**config.mk**
```make
export PLATFORM = asap7
export DESIGN_NAME = video_mem_arbiter
export DESIGN_NICKNAME = d
export VERILOG_FILES = /design/src/rtl/vga_pkg.sv /design/src/rtl/vid_wr_fifo.sv /design/src/rtl/video_mem_arbiter.sv
export SDC_FILE = /design/constraint.sdc
export NUM_CORES = 1
export LEC_CHECK = 0
export BUFFER_PORTS_ARGS = -buffer_cell BUFx3_ASAP7_75t_R
export CAP_MARGIN = 20
export CORE_MARGIN = 3
export CORE_UTILIZATION = 35
export CORNER = BC
export CTS_CLUSTER_SIZE = 30
export DETAILED_ROUTE_END_ITERATION = 10
export SLEW_MARGIN = 20
export SYNTH_ARGS = -nofsm -noshare
export SYNTH_HDL_FRONTEND = slang
export SYNTH_HIERARCHICAL = 1
export SYNTH_MINIMUM_KEEP_SIZE = 0
export SYNTH_SLANG_ARGS = --single-unit
```
**constraint.sdc**
```tcl
# times in ps, capacitances in fF
create_clock -name PIXEL_CLK -period 310 [get_ports PIXEL_CLK]
set_input_delay 31 -clock PIXEL_CLK [delete_from_list [all_inputs] [get_ports PIXEL_CLK]]
set_output_delay 31 -clock PIXEL_CLK [all_outputs]
set_load 1 [all_outputs]
```
**src/rtl/vga_pkg.sv**
```systemverilog
// rtl/vga_pkg.sv - shared widths, queue depth and RGB555 layout for the video memory arbiter
//
// Purpose: default geometry of the video memory path, RGB555 field positions,
//          the arbitration slot encoding and a colour packing helper.
// Ports:   none (package).
package vga_pkg;

  localparam int ADDR_W_DEF     = 14;
  localparam int DATA_W_DEF     = 15;
  localparam int FIFO_DEPTH_DEF = 4;

  // RGB 5:5:5 field positions inside a block colour word
  localparam int RGB_R_MSB = 14;
  localparam int RGB_R_LSB = 10;
  localparam int RGB_G_MSB = 9;
  localparam int RGB_G_LSB = 5;
  localparam int RGB_B_MSB = 4;
  localparam int RGB_B_LSB = 0;

  // What the single RAM port is used for in a given cycle
  typedef enum logic [1:0] {
    SLOT_IDLE  = 2'd0,
    SLOT_READ  = 2'd1,
    SLOT_WRITE = 2'd2
  } slot_e;

  function automatic logic [14:0] rgb555(input logic [4:0] r,
                                         input logic [4:0] g,
                                         input logic [4:0] b);
    logic [14:0] c;
    c = '0;
    c[RGB_R_MSB:RGB_R_LSB] = r;
    c[RGB_G_MSB:RGB_G_LSB] = g;
    c[RGB_B_MSB:RGB_B_LSB] = b;
    return c;
  endfunction

endpackage

```
**src/rtl/vid_wr_fifo.sv**
```systemverilog
// rtl/vid_wr_fifo.sv - synchronous address/data write queue for video memory stores
//
// Purpose: holds processor stores until the arbiter finds a free RAM slot.
// Ports:
//   clk_i        clock
//   rstn_i       synchronous active-low reset, empties the queue
//   push_i       enqueue push_addr_i/push_data_i (ignored when full)
//   pop_i        dequeue the head entry (ignored when empty)
//   head_addr_o  address of the oldest entry
//   head_data_o  colour of the oldest entry
//   full_o       queue holds DEPTH entries
//   empty_o      queue holds no entries
//   level_o      occupancy, 0..DEPTH
module vid_wr_fifo
  import vga_pkg::*;
#(
  parameter int DEPTH = FIFO_DEPTH_DEF,
  parameter int AW    = ADDR_W_DEF,
  parameter int DW    = DATA_W_DEF,
  localparam int PW   = $clog2(DEPTH),
  localparam int LW   = PW + 1
) (
  input  logic          clk_i,
  input  logic          rstn_i,
  input  logic          push_i,
  input  logic [AW-1:0] push_addr_i,
  input  logic [DW-1:0] push_data_i,
  input  logic          pop_i,
  output logic [AW-1:0] head_addr_o,
  output logic [DW-1:0] head_data_o,
  output logic          full_o,
  output logic          empty_o,
  output logic [LW-1:0] level_o
);

  logic [AW-1:0] addr_mem_q [DEPTH];
  logic [DW-1:0] data_mem_q [DEPTH];
  logic [PW-1:0] wr_ptr_q, wr_ptr_d;
  logic [PW-1:0] rd_ptr_q, rd_ptr_d;
  logic [LW-1:0] level_q, level_d;
  logic          push_ok, pop_ok;

  assign full_o      = (level_q == LW'(DEPTH));
  assign empty_o     = (level_q == '0);
  assign level_o     = level_q;
  assign head_addr_o = addr_mem_q[rd_ptr_q];
  assign head_data_o = data_mem_q[rd_ptr_q];

  // Push is judged on the registered full flag only, so a same-cycle pop
  // never lets a store in early.
  assign push_ok = push_i & ~full_o;
  assign pop_ok  = pop_i & ~empty_o;

  // DEPTH is a power of two, so pointers wrap by natural overflow
  always_comb begin
    wr_ptr_d = wr_ptr_q;
    rd_ptr_d = rd_ptr_q;
    level_d  = level_q;
    if (push_ok) wr_ptr_d = wr_ptr_q + PW'(1);
    if (pop_ok)  rd_ptr_d = rd_ptr_q + PW'(1);
    level_d = level_q + LW'(push_ok) - LW'(pop_ok);
  end

  always_ff @(posedge clk_i) begin
    if (!rstn_i) begin
      wr_ptr_q <= '0;
      rd_ptr_q <= '0;
      level_q  <= '0;
    end else begin
      wr_ptr_q <= wr_ptr_d;
      rd_ptr_q <= rd_ptr_d;
      level_q  <= level_d;
    end
  end

  // Storage needs no reset: an entry is only visible once the level covers it
  always_ff @(posedge clk_i) begin
    if (rstn_i && push_ok) begin
      addr_mem_q[wr_ptr_q] <= push_addr_i;
      data_mem_q[wr_ptr_q] <= push_data_i;
    end
  end

endmodule

```
**src/rtl/video_mem_arbiter.sv**
```systemverilog
// rtl/video_mem_arbiter.sv - shares one single-port video RAM between VGA reads and queued stores
//
// Purpose: VGA reads get the RAM whenever the requested block changes; otherwise
//          queued processor stores drain in order. Keeps VGA_DATA coherent with
//          stores that hit the block currently on display.
// Ports:
//   PIXEL_CLK   pixel clock, all state on rising edge
//   RESET_N     synchronous active-low reset
//   VGA_ADDR    block address wanted by the display path
//   VGA_DATA    registered block colour for the display path
//   WR_VALID    processor offers a store
//   WR_READY    store accepted this cycle when high together with WR_VALID
//   WR_ADDR     store address
//   WR_DATA     store colour
//   RAM_ADDR    RAM address (combinational)
//   RAM_WE      RAM write enable (combinational)
//   RAM_WDATA   RAM write data (combinational)
//   RAM_RDATA   RAM read data, one cycle after the read address
//   FIFO_LEVEL  current write-queue occupancy
module video_mem_arbiter
  import vga_pkg::*;
#(
  parameter int FIFO_DEPTH = FIFO_DEPTH_DEF,
  parameter int ADDR_W     = ADDR_W_DEF,
  parameter int DATA_W     = DATA_W_DEF,
  localparam int LVL_W     = $clog2(FIFO_DEPTH) + 1
) (
  input  logic              PIXEL_CLK,
  input  logic              RESET_N,
  input  logic [ADDR_W-1:0] VGA_ADDR,
  output logic [DATA_W-1:0] VGA_DATA,
  input  logic              WR_VALID,
  output logic              WR_READY,
  input  logic [ADDR_W-1:0] WR_ADDR,
  input  logic [DATA_W-1:0] WR_DATA,
  output logic [ADDR_W-1:0] RAM_ADDR,
  output logic              RAM_WE,
  output logic [DATA_W-1:0] RAM_WDATA,
  input  logic [DATA_W-1:0] RAM_RDATA,
  output logic [LVL_W-1:0]  FIFO_LEVEL
);

  logic [ADDR_W-1:0] last_addr_q, last_addr_d;
  logic              last_vld_q, last_vld_d;
  logic              rd_pend_q, rd_pend_d;
  logic [DATA_W-1:0] vga_data_q, vga_data_d;

  logic [ADDR_W-1:0] head_addr;
  logic [DATA_W-1:0] head_data;
  logic              fifo_full, fifo_empty, fifo_pop, fifo_push;
  logic              need_read;
  slot_e             slot;

  // Gating with RESET_N keeps the processor side stalled while reset is held
  assign WR_READY  = RESET_N & ~fifo_full;
  assign fifo_push = WR_VALID & WR_READY;

  vid_wr_fifo #(
    .DEPTH (FIFO_DEPTH),
    .AW    (ADDR_W),
    .DW    (DATA_W)
  ) u_wr_fifo (
    .clk_i       (PIXEL_CLK),
    .rstn_i      (RESET_N),
    .push_i      (fifo_push),
    .push_addr_i (WR_ADDR),
    .push_data_i (WR_DATA),
    .pop_i       (fifo_pop),
    .head_addr_o (head_addr),
    .head_data_o (head_data),
    .full_o      (fifo_full),
    .empty_o     (fifo_empty),
    .level_o     (FIFO_LEVEL)
  );

  assign need_read = ~last_vld_q | (VGA_ADDR != last_addr_q);

  // Slot choice and RAM port drive; reads always beat queued writes
  always_comb begin
    slot      = SLOT_IDLE;
    RAM_ADDR  = last_addr_q;
    RAM_WE    = 1'b0;
    RAM_WDATA = '0;
    fifo_pop  = 1'b0;
    if (!RESET_N) begin
      RAM_ADDR = '0;
    end else if (need_read) begin
      slot     = SLOT_READ;
      RAM_ADDR = VGA_ADDR;
    end else if (!fifo_empty) begin
      slot      = SLOT_WRITE;
      RAM_ADDR  = head_addr;
      RAM_WE    = 1'b1;
      RAM_WDATA = head_data;
      fifo_pop  = 1'b1;
    end
  end

  // A write can never share a cycle with a read slot, so last_addr_q here is
  // already the block being displayed (or about to be, when rd_pend_q is set).
  // The write check comes first so fresh store data beats the stale RAM read.
  always_comb begin
    last_addr_d = last_addr_q;
    last_vld_d  = last_vld_q;
    rd_pend_d   = (slot == SLOT_READ);
    vga_data_d  = vga_data_q;
    if (slot == SLOT_READ) begin
      last_addr_d = VGA_ADDR;
      last_vld_d  = 1'b1;
    end
    if (slot == SLOT_WRITE && last_vld_q && head_addr == last_addr_q) begin
      vga_data_d = head_data;
    end else if (rd_pend_q) begin
      vga_data_d = RAM_RDATA;
    end
  end

  always_ff @(posedge PIXEL_CLK) begin
    if (!RESET_N) begin
      last_addr_q <= '0;
      last_vld_q  <= 1'b0;
      rd_pend_q   <= 1'b0;
      vga_data_q  <= '0;
    end else begin
      last_addr_q <= last_addr_d;
      last_vld_q  <= last_vld_d;
      rd_pend_q   <= rd_pend_d;
      vga_data_q  <= vga_data_d;
    end
  end

  assign VGA_DATA = vga_data_q;

endmodule

```
# == After elaboration in Yosys (flattened, before gate mapping) ==
# Memory sizes are Yosys's and may differ from the RTL's. A register that Yosys moved wholly into a read port is not among the register bits.
# Cells that the tools add are included.
# W data, S select, Z words.
# op_classes
eq_ne,5
multipliers,0
order_cmp,0
bitwise_logic,8
shifts,0
n_reduce_logical,5
add_sub_neg,4
n_div,0
n_mux,20
# ops
cell,count
$mux W15,5
$mux W14,3
$eq A14 B14 Y1,1
$mux W2,7
$ne A14 B14 Y1,1
$mux W1,5
$add A2 B1 Y2 const B,2
$and A1 B1 Y1,4
$add A3 B1 Y3,1
$eq A3 B3 Y1 const B,1
$logic_and A1 B1 Y1,3
$logic_not A3 Y1,1
$not A1 Y1,3
$sub A3 B1 Y3,1
$eq A2 B1 Y1 const B,1
$eq A2 B2 Y1 const B,1
$reduce_bool A2 Y1,1
$or A1 B1 Y1,1
# word_totals
latch_bits,0
inputBits,61
word_cells,51
output_inout_bits,49
romBits,0
register_bits,38
memories,2
ram_bits,116
# memory_table
memory,depth,width,read_ports,rd_clocked_by_memory_dff,wr,line_no,text
u_wr_fifo.data_mem_q,4,15,1,1,1,vid_wr_fifo.sv:37,logic [DW-1:0] data_mem_q [DEPTH];
u_wr_fifo.addr_mem_q,4,14,1,1,1,vid_wr_fifo.sv:36,logic [AW-1:0] addr_mem_q [DEPTH];

# == Depth between registers and ports, before layout ==
# Gate-level depths: netlist (run 1).
# depth
ltp_word,8
ltp_mapped,13
mapped_depth_nobuf,11

# == Cells and area by module ==
# The synthesis (run 1) kept the hierarchy.
# modules_own_cells
module,seq_area_each_um2,n_inst,area_each_um2,cells_each
vid_wr_fifo,36.450,1,84.564,690
video_mem_arbiter,9.040,1,33.767,288

# == Worst setup path before layout (run 1) ==
# OpenSTA, ideal clock, no wires.
# synth_path
path_type,register -> register
from,reg last_addr_q[1]
to,"reg u_wr_fifo.level_q[2], in the netlist u_wr_fifo/level_o[2]"
setup_time_ps,15.0
path_buffers,1
slack_ps,-13.3
required_ps,295.0
path_stages_with_launch,13
period_less_slack_ps,323.3
t_arrival_ps,308.3
path_cell_list,DFFHQNx1 XNOR2x2 OR4x1 NOR3x1 AND3x1 BUFx3 INVx1 OR2x2 AO21x1 FAx1 XNOR2x2 XNOR2x2 AND2x2
# synth_via
elab_chain_cells,6
# synth_lines
item,line_no,text
from (decl),video_mem_arbiter.sv:43,"logic [ADDR_W-1:0] last_addr_q, last_addr_d;"
from (signal assigned),video_mem_arbiter.sv:125,last_addr_q <= last_addr_d;
$ne A14 B14 Y1,video_mem_arbiter.sv:76,assign need_read = ~last_vld_q | (VGA_ADDR != last_addr_q);
$or A1 B1 Y1,video_mem_arbiter.sv:76,
$mux W1 (2 in a row),n/a,
net RAM_WE,video_mem_arbiter.sv:37,"output logic RAM_WE,"
$and A1 B1 Y1,vid_wr_fifo.sv:52,assign pop_ok = pop_i & ~empty_o;
$sub A3 B1 Y3,vid_wr_fifo.sv:61,level_d = level_q + LW'(push_ok) - LW'(pop_ok);
to (signal assigned),vid_wr_fifo.sv:72,level_q <= level_d;
to (decl),vid_wr_fifo.sv:40,"logic [LW-1:0] level_q, level_d;"
# The timed path passes the listed nets, and every way through them passes these cells.
# A chain may end at the register's enable or synchronous reset.

==> results of run 1 <==
-- critical path: cells and delay by family (launching register included) --
kind	cells	cell delay, ps
buffers and inverters	3	67
AO/OA/AOI/OAI	2	47
AND/OR/NAND/NOR	2	26
flip-flops	1	46
-- power groups by stage --
stage | Clock, uW | Combinational, uW | Sequential (uW)
global placement | 0 | 589 | 1070
floorplan | 0 | 506 | 1060
detailed placement | 0 | 592 | 1070
global route | 893 | 654 | 1050
CTS | 870 | 624 | 1050
finish | 863 | 623 | 1050
-- cells by family (layout without fill, tap and decap cells) --
logic type,count (synthesis),in the layout
compound gates,288,289
xor+xnor,25,25
fa+ha+maj,1,1
buf+inv,208,399
flops,156,156
simple gates,300,300
-- path summary, 6_finish.rpt --
path | startpoint | to | cells after the start
min reg2reg | u_wr_fifo/data_mem_q[2][4] | u_wr_fifo/data_mem_q[2][4] | 2
max reg2reg | flip-flop | VGA_DATA[10] | 9
min | RESET_N | last_vld_q | 2
max | flip-flop | RAM_WDATA[11] | 7
-- cells in the final DEF (no fill, tap or decap), types with 4 or more instances in the layout --
cell type | netlist | layout
NOR2x1 | 37 | 37
INVx1 | 127 | 127
AO21x1 | 146 | 146
AO32x1 | 27 | 27
OR3x1 | 7 | 7
BUFx2 | 52 | 103
AO21x2 | 29 | 29
DFFHQNx1 | 156 | 155
BUFx12 | 0 | 4
XNOR2x2 | 20 | 20
AND3x1 | 93 | 92
OA211x2 | 48 | 48
OA21x2 | 33 | 34
BUFx6f | 8 | 4
OR4x1 | 5 | 5
AND5x1 | 15 | 15
OR2x2 | 4 | 4
XOR2x2 | 4 | 4
BUFx3 | 16 | 133
AND2x2 | 52 | 52
BUFx10 | 0 | 16
NAND2x1 | 80 | 80
-- cell type report --
type / instances / area [um2]
inverters: 128 / 5.628
clock buffers: 25 / 5.686
flip-flops and latches: 156 / 45.50
clock inverters: 7 / 0.6853
multi-input cells: 615 / 60.17
repair buffers: 239 / 19.65
fillers: 1737 / 190.9
well taps: 134 / 3.907
-- what timing repair did --
item                                   CTS  global route
setup endpoints to repair               14             0
setup buffers                            0             0
hold buffers                           100             2
endpoints found under the hold margin  144             2
-- per-stage QoR --
stage,instance area [um2],cells,util (%)
final,141.2,1304,42.52
after global routing,141.2,1304,42.52
after CTS,141.1,1302,42.48
after detailed placement,127.3,1169,38.34
after global placement,127.3,1169,38.34
after floorplan,118.5,978,-
-- per-layer routing --
layer / GRT usage (%) / part of all wire [%] / up-vias
M1: - / - / 3651
M5: 1.661 / 3.4 / 2
M3: 10.19 / 43 / 365
M7: 0 / 0 / -
M2: 14.11 / 45 / 4655
M4: 2.172 / 8.8 / 61
M6: 0 / 0 / 0
-- flip-flops by register name, indices dropped and copies added, names as in the netlist, named ones only --
name and flops:
u_wr_fifo/data_mem_q 60, u_wr_fifo/addr_mem_q 56, VGA_DATA 15, last_addr_q 14, u_wr_fifo/level_o 3, u_wr_fifo/rd_ptr_q 2, u_wr_fifo/wr_ptr_q 2, last_vld_q 1
rd_pend_q 1
==> flow_metrics.env, run 1 <==
export IMPL_clock_latency_ps=64
export IMPL_max_stage_delay_ps=46
export IMPL_gp_congestion=0.5410
export IMPL_num_rows=67
export IMPL_path_clk_slew_ps=13
export IMPL_finClkSkew_ps=4.086
export IMPL_worstMarginPinSlew_ps=168.8
export IMPL_cap_viol_max_count=0
export IMPL_drtAntennaViolNets=0
export IMPL_ioPinCount=110
export IMPL_holdWs_ps=0.5616
export IMPL_fin_crit_sh_pct=97.49
export IMPL_final_setup_viol_count=0
export IMPL_cts_tree="done"
export IMPL_yosys_warnings=33
export IMPL_end_kind="output pin"
export IMPL_clockPowerShare_pct=34.1
export IMPL_slew_limit_headroom_pct=47.25
export IMPL_wl_m2_um=1299
export IMPL_dieWidth_um=24.39
export IMPL_synth_top_area_share_pct=38.44
export IMPL_yosys_area_share_simple_pct=22.93
export IMPL_grt_pass1_vias=7998
export IMPL_die_area_um2=594.7
export IMPL_die_y_um=24.39
export IMPL_numCtsBuffers=17
export IMPL_min_path_type="in -> reg"
export IMPL_report_final_slew_viol_count=0
export IMPL_synth_fa_ha_area_share_pct=0.1725
export IMPL_synth_flop_cell="DFFHQNx1"
export IMPL_drive_above_1_share_pct=40.17
export IMPL_crit_fanout=30
export IMPL_synth_nets=1040
export IMPL_async_reset_ff_share_pct=0
export IMPL_synth_cell_types=35
export IMPL_p_int_uw=1880
export IMPL_synth_avg_cell_area_um2=0.1210
export IMPL_port_buffers=109
export IMPL_fmax_mhz=3309
export IMPL_syn_to_final_growth_pct=19.36
export IMPL_setup_tns_ps=0
export IMPL_required_ps=279
export IMPL_totalPowerFinal_uw=2533
export IMPL_wire_per_inst_um=2.204
export IMPL_num_vias=8734
export IMPL_start_util_pct=35.63
export IMPL_routed_via_density=6.698
export IMPL_path_cells="BUFx6f, BUFx3, NAND2x1, OA211x2, AO21x1, AND2x2, BUFx3"
export IMPL_dp_slack_ps=19.28
export IMPL_cts_htree_levels=4
export IMPL_clockBufferDepth=2
export IMPL_synthCells=978
export IMPL_synthXorXnorAreaFrac_pct=3.401
export IMPL_wl_m4_um=252
export IMPL_synth_most_common_cell="DFFHQNx1"
export IMPL_coreArea_um2=332.1
export IMPL_grt_max_degree=44
export IMPL_power_density_nw_per_um2=17930
export IMPL_ff2ff_setup_slack_ps=15
export IMPL_first_pass_iters=4
export IMPL_leakagePower_uw=0.09261
export IMPL_synth_comb_area_leader="compound AO/OA/AOI/OAI gates"
export IMPL_seq_area_frac_synth_pct=38.44
export IMPL_grt_usage_pct=5.757
export IMPL_synthTopCellsByCount="DFFHQNx1 (156), AO21x1 (146), INVx1 (127)"
export IMPL_cts_resized=0
export IMPL_seqPwrFrac_pct=41.3
export IMPL_p_switching_uw=653.1
export IMPL_cp_slowest_cell="DFFHQNx2"
export IMPL_ys_top_cells_by_area="DFFHQNx1 (38%), AO21x1 (11%), AND3x1 (6.9%)"
export IMPL_crit_top_cell="BUFx3"
export IMPL_grt_overflow=0
export IMPL_finalWorstSetupSlack_ps=7.796
export IMPL_worstSetupPathType="reg -> out"
export IMPL_outcome="completed"
export IMPL_wl_m3_um=1222
export IMPL_synth_compound_area_share_pct=24.16
export IMPL_dp_hpwl_um=2026
export IMPL_ys_ff_latch=156
export IMPL_drt_iter0_drc=165
export IMPL_arrival_ps=271
export IMPL_hold_viol=0
export IMPL_grt_pass1_wl_um=4369
export IMPL_rsz0062_at_grt="false"
export IMPL_clock_root_buffer="BUFx4"
export IMPL_wirelength_um=2874
export IMPL_switching_share_pct=25.79
export IMPL_cts_sinks=156
export IMPL_power_frac_comb_pct=24.6
export IMPL_antenna_cells=0
export IMPL_netlist_top_cell_by_area="DFFHQNx1"
export IMPL_layout_min_cycle_time_ps=302.2
export IMPL_syn_area_um2=118.3
export IMPL_startpoint_type="flip-flop"
export IMPL_drc=0
export IMPL_peakVddDrop_mv=5.226
export IMPL_fin_nets=1219
(Power assumes the default switching activity.)
==> inputs of run 2 (changes only) <==
- CORE_UTILIZATION: 35 -> 30
- HOLD_SLACK_MARGIN: not set -> 15.0
==> flow_metrics.env, run 2 (synthesis results as in run 1) <==
export IMPL_outcome="completed"
export IMPL_crit_cells=7
export IMPL_top_register="u_wr_fifo/data_mem_q"
export IMPL_drive_above_1_share_pct=44.22
export IMPL_path_cells="BUFx6f, BUFx6f, NAND2x1, OA211x2, AO21x1, AND2x2, BUFx3"
export IMPL_fill_cells=1964
export IMPL_dp_slack_ps=17.70
export IMPL_die_y_um=25.86
export IMPL_r2r_cells=8
export IMPL_cp_slowest_cell="DFFHQNx2"
export IMPL_dr_max_layer_used="M5"
export IMPL_final_cell_mix="BUFx2 (187), DFFHQNx1 (155), AO21x1 (146)"
export IMPL_cts_htree_levels=4
export IMPL_path_clk_slew_ps=13
export IMPL_worstSetupPathType="reg -> out"
export IMPL_wl_m3_um=1293
export IMPL_numCtsBuffers=17
export IMPL_leakagePower_uw=0.09704
export IMPL_final_core_util_pct=38.40
export IMPL_fin_crit_sh_pct=97.13
export IMPL_layout_min_cycle_time_ps=301.1
export IMPL_largest_reg_flops=60
export IMPL_fin_nets=1304
export IMPL_clock_latency_ps=64
export IMPL_arrival_ps=270
export IMPL_gp_congestion=0.5581
export IMPL_fmax_mhz=3321
export IMPL_min_path_type="in -> reg"
export IMPL_finClkSkew_ps=3.967
export IMPL_port_buffers=109
export IMPL_clockBufferDepth=2
export IMPL_slew_limit_headroom_pct=46.26
export IMPL_grt_pass1_vias=8378
export IMPL_grt_usage_pct=5.178
export IMPL_coreArea_um2=385.3
export IMPL_routed_via_density=6.563
export IMPL_num_vias=9182
export IMPL_crit_family="buffers and inverters"
export IMPL_dpl_cell_area_um2=127.9
export IMPL_wirelength_um=2963
export IMPL_holdWs_ps=17.21
export IMPL_grt_max_degree=47
export IMPL_ioPinCount=110
export IMPL_end_kind="output pin"
export IMPL_grt_overflow=0
export IMPL_cap_viol_max_count=0
export IMPL_drt_iter0_drc=220
export IMPL_start_util_pct=30.71
export IMPL_peakVddDrop_mv=4.510
export IMPL_crit_fanout=39
export IMPL_final_common_cell="BUFx2"
export IMPL_dieWidth_um=25.86
export IMPL_final_setup_viol_count=0
export IMPL_power_density_nw_per_um2=17280
export IMPL_wl_m4_um=252
export IMPL_antenna_cells=0
export IMPL_max_stage_delay_ps=43
export IMPL_hold_depth=5
export IMPL_crit_buf_inv=3
export IMPL_wire_per_inst_um=2.118
export IMPL_first_pass_iters=4
export IMPL_postLayoutCellArea_um2=147.9
export IMPL_crit_top_cell="BUFx6f"
export IMPL_dp_hpwl_um=2078
export IMPL_startpoint_type="flip-flop"
export IMPL_drtAntennaViolNets=0
export IMPL_die_area_um2=668.7
export IMPL_worstMarginPinSlew_ps=172.0
export IMPL_cts_tree="done"
export IMPL_rsz0062_at_grt="false"
export IMPL_syn_to_final_growth_pct=25.01
export IMPL_clock_root_buffer="BUFx4"
export IMPL_hold_viol=0
export IMPL_setup_tns_ps=0
export IMPL_report_final_slew_viol_count=0
export IMPL_finalWorstSetupSlack_ps=8.906
export IMPL_num_rows=72
export IMPL_cts_sinks=156
export IMPL_wl_m2_um=1338
export IMPL_drc=0
export IMPL_grt_pass1_wl_um=4481
export IMPL_required_ps=279
-- run 2: cell types whose count changed in the layout (fill, tap and decap cells not counted) --
cell     before  now
BUFx12        4    2
INVx5         3    5
BUFx2       103  187
BUFx3       133  128
BUFx12f       0    1
INVx6         2    1
BUFx6f        4    9
BUFx4         1    2
-- run 2: timing repair --
item                                    CTS  global route
endpoints found under the setup margin   17            15
setup buffers                             0             1
pin swaps                                 0             1
endpoints found under the hold margin   146             0
gates cloned                              1             0
hold buffers                            185             0
resized for setup                         2             7
-- run 2: path summary, 6_finish.rpt --
kind                         startpoint                          to  slack, ps
min                          WR_DATA[1]  u_wr_fifo/data_mem_q[1][1]         17
max reg2reg                   flip-flop                 VGA_DATA[9]         12
max                           flip-flop                RAM_WDATA[7]          9
min reg2reg  u_wr_fifo/data_mem_q[2][9]  u_wr_fifo/data_mem_q[2][9]         45
-- run 2: routing by layer --
layer / track usage (%) / up-vias
M2: 12.68 / 4932
M5: 1.423 / 0
M7: 0 / -
M3: 9.335 / 367
M6: 0 / 0
M1: - / 3821
M4: 1.856 / 62
-- run 2: area by class of cell --
class / instances / area [um2] / area share (%)
clock buffer: 24 / 5.293 / 3.578
tap: 144 / 4.199 / 2.839
timing repair buffer: 324 / 26.36 / 17.82
multi-input combinational: 615 / 60.17 / 40.68
sequential: 156 / 45.50 / 30.76
clock inverter: 8 / 0.7727 / 0.5224
inverter: 128 / 5.628 / 3.804
-- run 2: per-stage QoR --
step                      total power, uW  cells
final                                2557   1399
after detailed placement             1663   1180
after global placement               1661   1180
after CTS                            2565   1398
after floorplan                      1569    978
after global routing                 2625   1399
-- run 2: tightest hold or removal path: stages --
cell    delay (ps)
BUFx2           11
BUFx3           12
BUFx2           14
AND3x1          11
AO21x1          12
-- run 2: power breakdown --
group | internal (uW) | switching (uW) | total [uW]
logic | 423 | 261 | 684
registers | 963 | 83.6 | 1050
clock network | 502 | 324 | 826
==> inputs of run 3 (changes only) <==
--- a/constraint.sdc
+++ b/constraint.sdc
@@ -4,2 +4,2 @@
 set_output_delay 31 -clock PIXEL_CLK [all_outputs]
-set_load 1 [all_outputs]
+set_load 0.5 [all_outputs]
==> flow_metrics.env, run 3 (synthesis results as in run 1) <==
export IMPL_drc=0
export IMPL_postLayoutCellArea_um2=147.7
export IMPL_path_clk_slew_ps=13
export IMPL_dp_hpwl_um=2078
export IMPL_required_ps=279
export IMPL_cts_sinks=156
export IMPL_slew_limit_headroom_pct=46.40
export IMPL_power_density_nw_per_um2=17290
export IMPL_report_final_slew_viol_count=0
export IMPL_antenna_cells=0
export IMPL_grt_usage_pct=5.178
export IMPL_dieWidth_um=25.86
export IMPL_p_switching_uw=666.5
export IMPL_num_vias=9148
export IMPL_hold_viol=0
export IMPL_clockBufferDepth=2
export IMPL_final_core_util_pct=38.34
export IMPL_grt_pass1_wl_um=4481
export IMPL_final_cell_mix="BUFx2 (187), DFFHQNx1 (155), AO21x1 (146)"
export IMPL_outcome="completed"
export IMPL_die_y_um=25.86
export IMPL_drt_iter0_drc=187
export IMPL_die_area_um2=668.7
export IMPL_ff2ff_setup_slack_ps=13
export IMPL_finClkSkew_ps=3.887
export IMPL_hp_start="WR_DATA[1]"
export IMPL_numCtsBuffers=17
export IMPL_final_common_cell="BUFx2"
export IMPL_drive_above_1_share_pct=44.18
export IMPL_top_register="u_wr_fifo/data_mem_q"
export IMPL_cap_viol_max_count=0
export IMPL_finalWorstSetupSlack_ps=5.739
export IMPL_syn_to_final_growth_pct=24.83
export IMPL_switching_share_pct=26.09
export IMPL_regToRegEndpoint="VGA_DATA[11]"
export IMPL_gp_congestion=0.5581
export IMPL_startpoint_type="flip-flop"
export IMPL_final_setup_viol_count=0
export IMPL_grt_overflow=0
export IMPL_wirelength_um=2951
export IMPL_port_buffers=109
export IMPL_fill_cells=1963
export IMPL_arrival_ps=273
export IMPL_worstSetupPathType="reg -> out"
export IMPL_seqPwrFrac_pct=41.0
export IMPL_routed_via_density=6.544
export IMPL_leakagePower_uw=0.09663
export IMPL_first_pass_iters=4
export IMPL_setup_tns_ps=0
export IMPL_clock_root_buffer="BUFx4"
export IMPL_power_frac_comb_pct=26.7
export IMPL_r2r_cells=8
export IMPL_grt_max_degree=47
export IMPL_p_int_uw=1888
export IMPL_postCtsSetupRepairBufs=0
export IMPL_end_kind="output pin"
export IMPL_coreArea_um2=385.3
export IMPL_min_to="u_wr_fifo/data_mem_q[1][1]"
export IMPL_worstMarginPinSlew_ps=171.5
export IMPL_min_path_type="in -> reg"
export IMPL_clockPowerShare_pct=32.3
export IMPL_largest_reg_flops=60
export IMPL_rsz0062_at_grt="false"
export IMPL_cp_startpoint="last_addr_q[8]"
export IMPL_clock_latency_ps=63
export IMPL_dp_cells=1180
export IMPL_start_util_pct=30.71
export IMPL_num_rows=72
export IMPL_finalNonFillerCells=1398
export IMPL_fmax_mhz=3287
export IMPL_dp_slack_ps=17.70
export IMPL_ioPinCount=110
export IMPL_hold_depth=5
export IMPL_dpl_cell_area_um2=127.9
export IMPL_peakVddDrop_mv=4.500
export IMPL_fin_nets=1303
export IMPL_wire_per_inst_um=2.111
export IMPL_layout_min_cycle_time_ps=304.3
export IMPL_drtAntennaViolNets=0
export IMPL_cts_htree_levels=4
export IMPL_cts_tree="done"
export IMPL_grt_pass1_vias=8378
export IMPL_fin_crit_sh_pct=98.15
export IMPL_crit_fanout=42
[run 3: critical path, cell delays in order, from the launching register on]
cell and delay [ps]:
DFFHQNx1 48, XNOR2x2 28, OR4x1 30, NOR2x1 12, BUFx3 32, AO32x1 31, BUFx3 13
[run 3: how the worst max path moves through the flow]
| stage | endpoint | slack, ps | depth (start not counted) |
|---|---|---|---|
| finish | RAM_ADDR[1] | 6 | 6 |
| global route | RAM_WDATA[9] | 0.04 | 7 |
| CTS | RAM_ADDR[11] | 5 | 6 |
| detailed placement | VGA_DATA[8] | 18 | 9 |
| global placement | VGA_DATA[10] | 19 | 9 |
| floorplan | u_wr_fifo/level_o[2] | 1 | 12 |
[run 3: repair_timing]
action	CTS	global route
gates resized for setup	2	4
hold endpoints to repair	146	0
pin swaps	0	1
gates cloned	1	0
setup endpoints to repair	16	13
hold buffers	185	0
[run 3: metrics by stage]
step	power (uW)	hold WS, ps
global placement	1659	44.55
detailed placement	1662	44.61
global route	2622	15.52
CTS	2563	15.09
finish	2554	17.13
floorplan	1567	30.46
[run 3: power by group through the flow]
stage          Clock [uW]  Sequential (uW)  Combinational (uW)
4_1_cts               835             1050                 681
2_1_floorplan           0             1060                 504
6_report              826             1050                 681
5_1_grt               855             1050                 714
3_5_place_dp            0             1070                 591
3_3_place_gp            0             1070                 588
[run 3: layout make-up]
class                      count  area (um2)  share of cell area (%)
clock inverter                 8      0.7727                  0.5231
inverter                     128       5.628                   3.810
sequential                   156       45.50                   30.81
tap                          144       4.199                   2.843
multi-input combinational    615       60.17                   40.74
clock buffer                  24       5.293                   3.583
timing repair buffer         323       26.14                   17.70
[run 3: per-layer routing]
layer / wire length [um] / GRT usage (%) / up-vias
M1: - / - / 3819
M4: 256 / 1.856 / 64
M6: 0 / 0 / 0
M2: 1326 / 12.68 / 4882
M5: 79 / 1.423 / 0
M3: 1288 / 9.335 / 383
M7: 0 / 0 / -
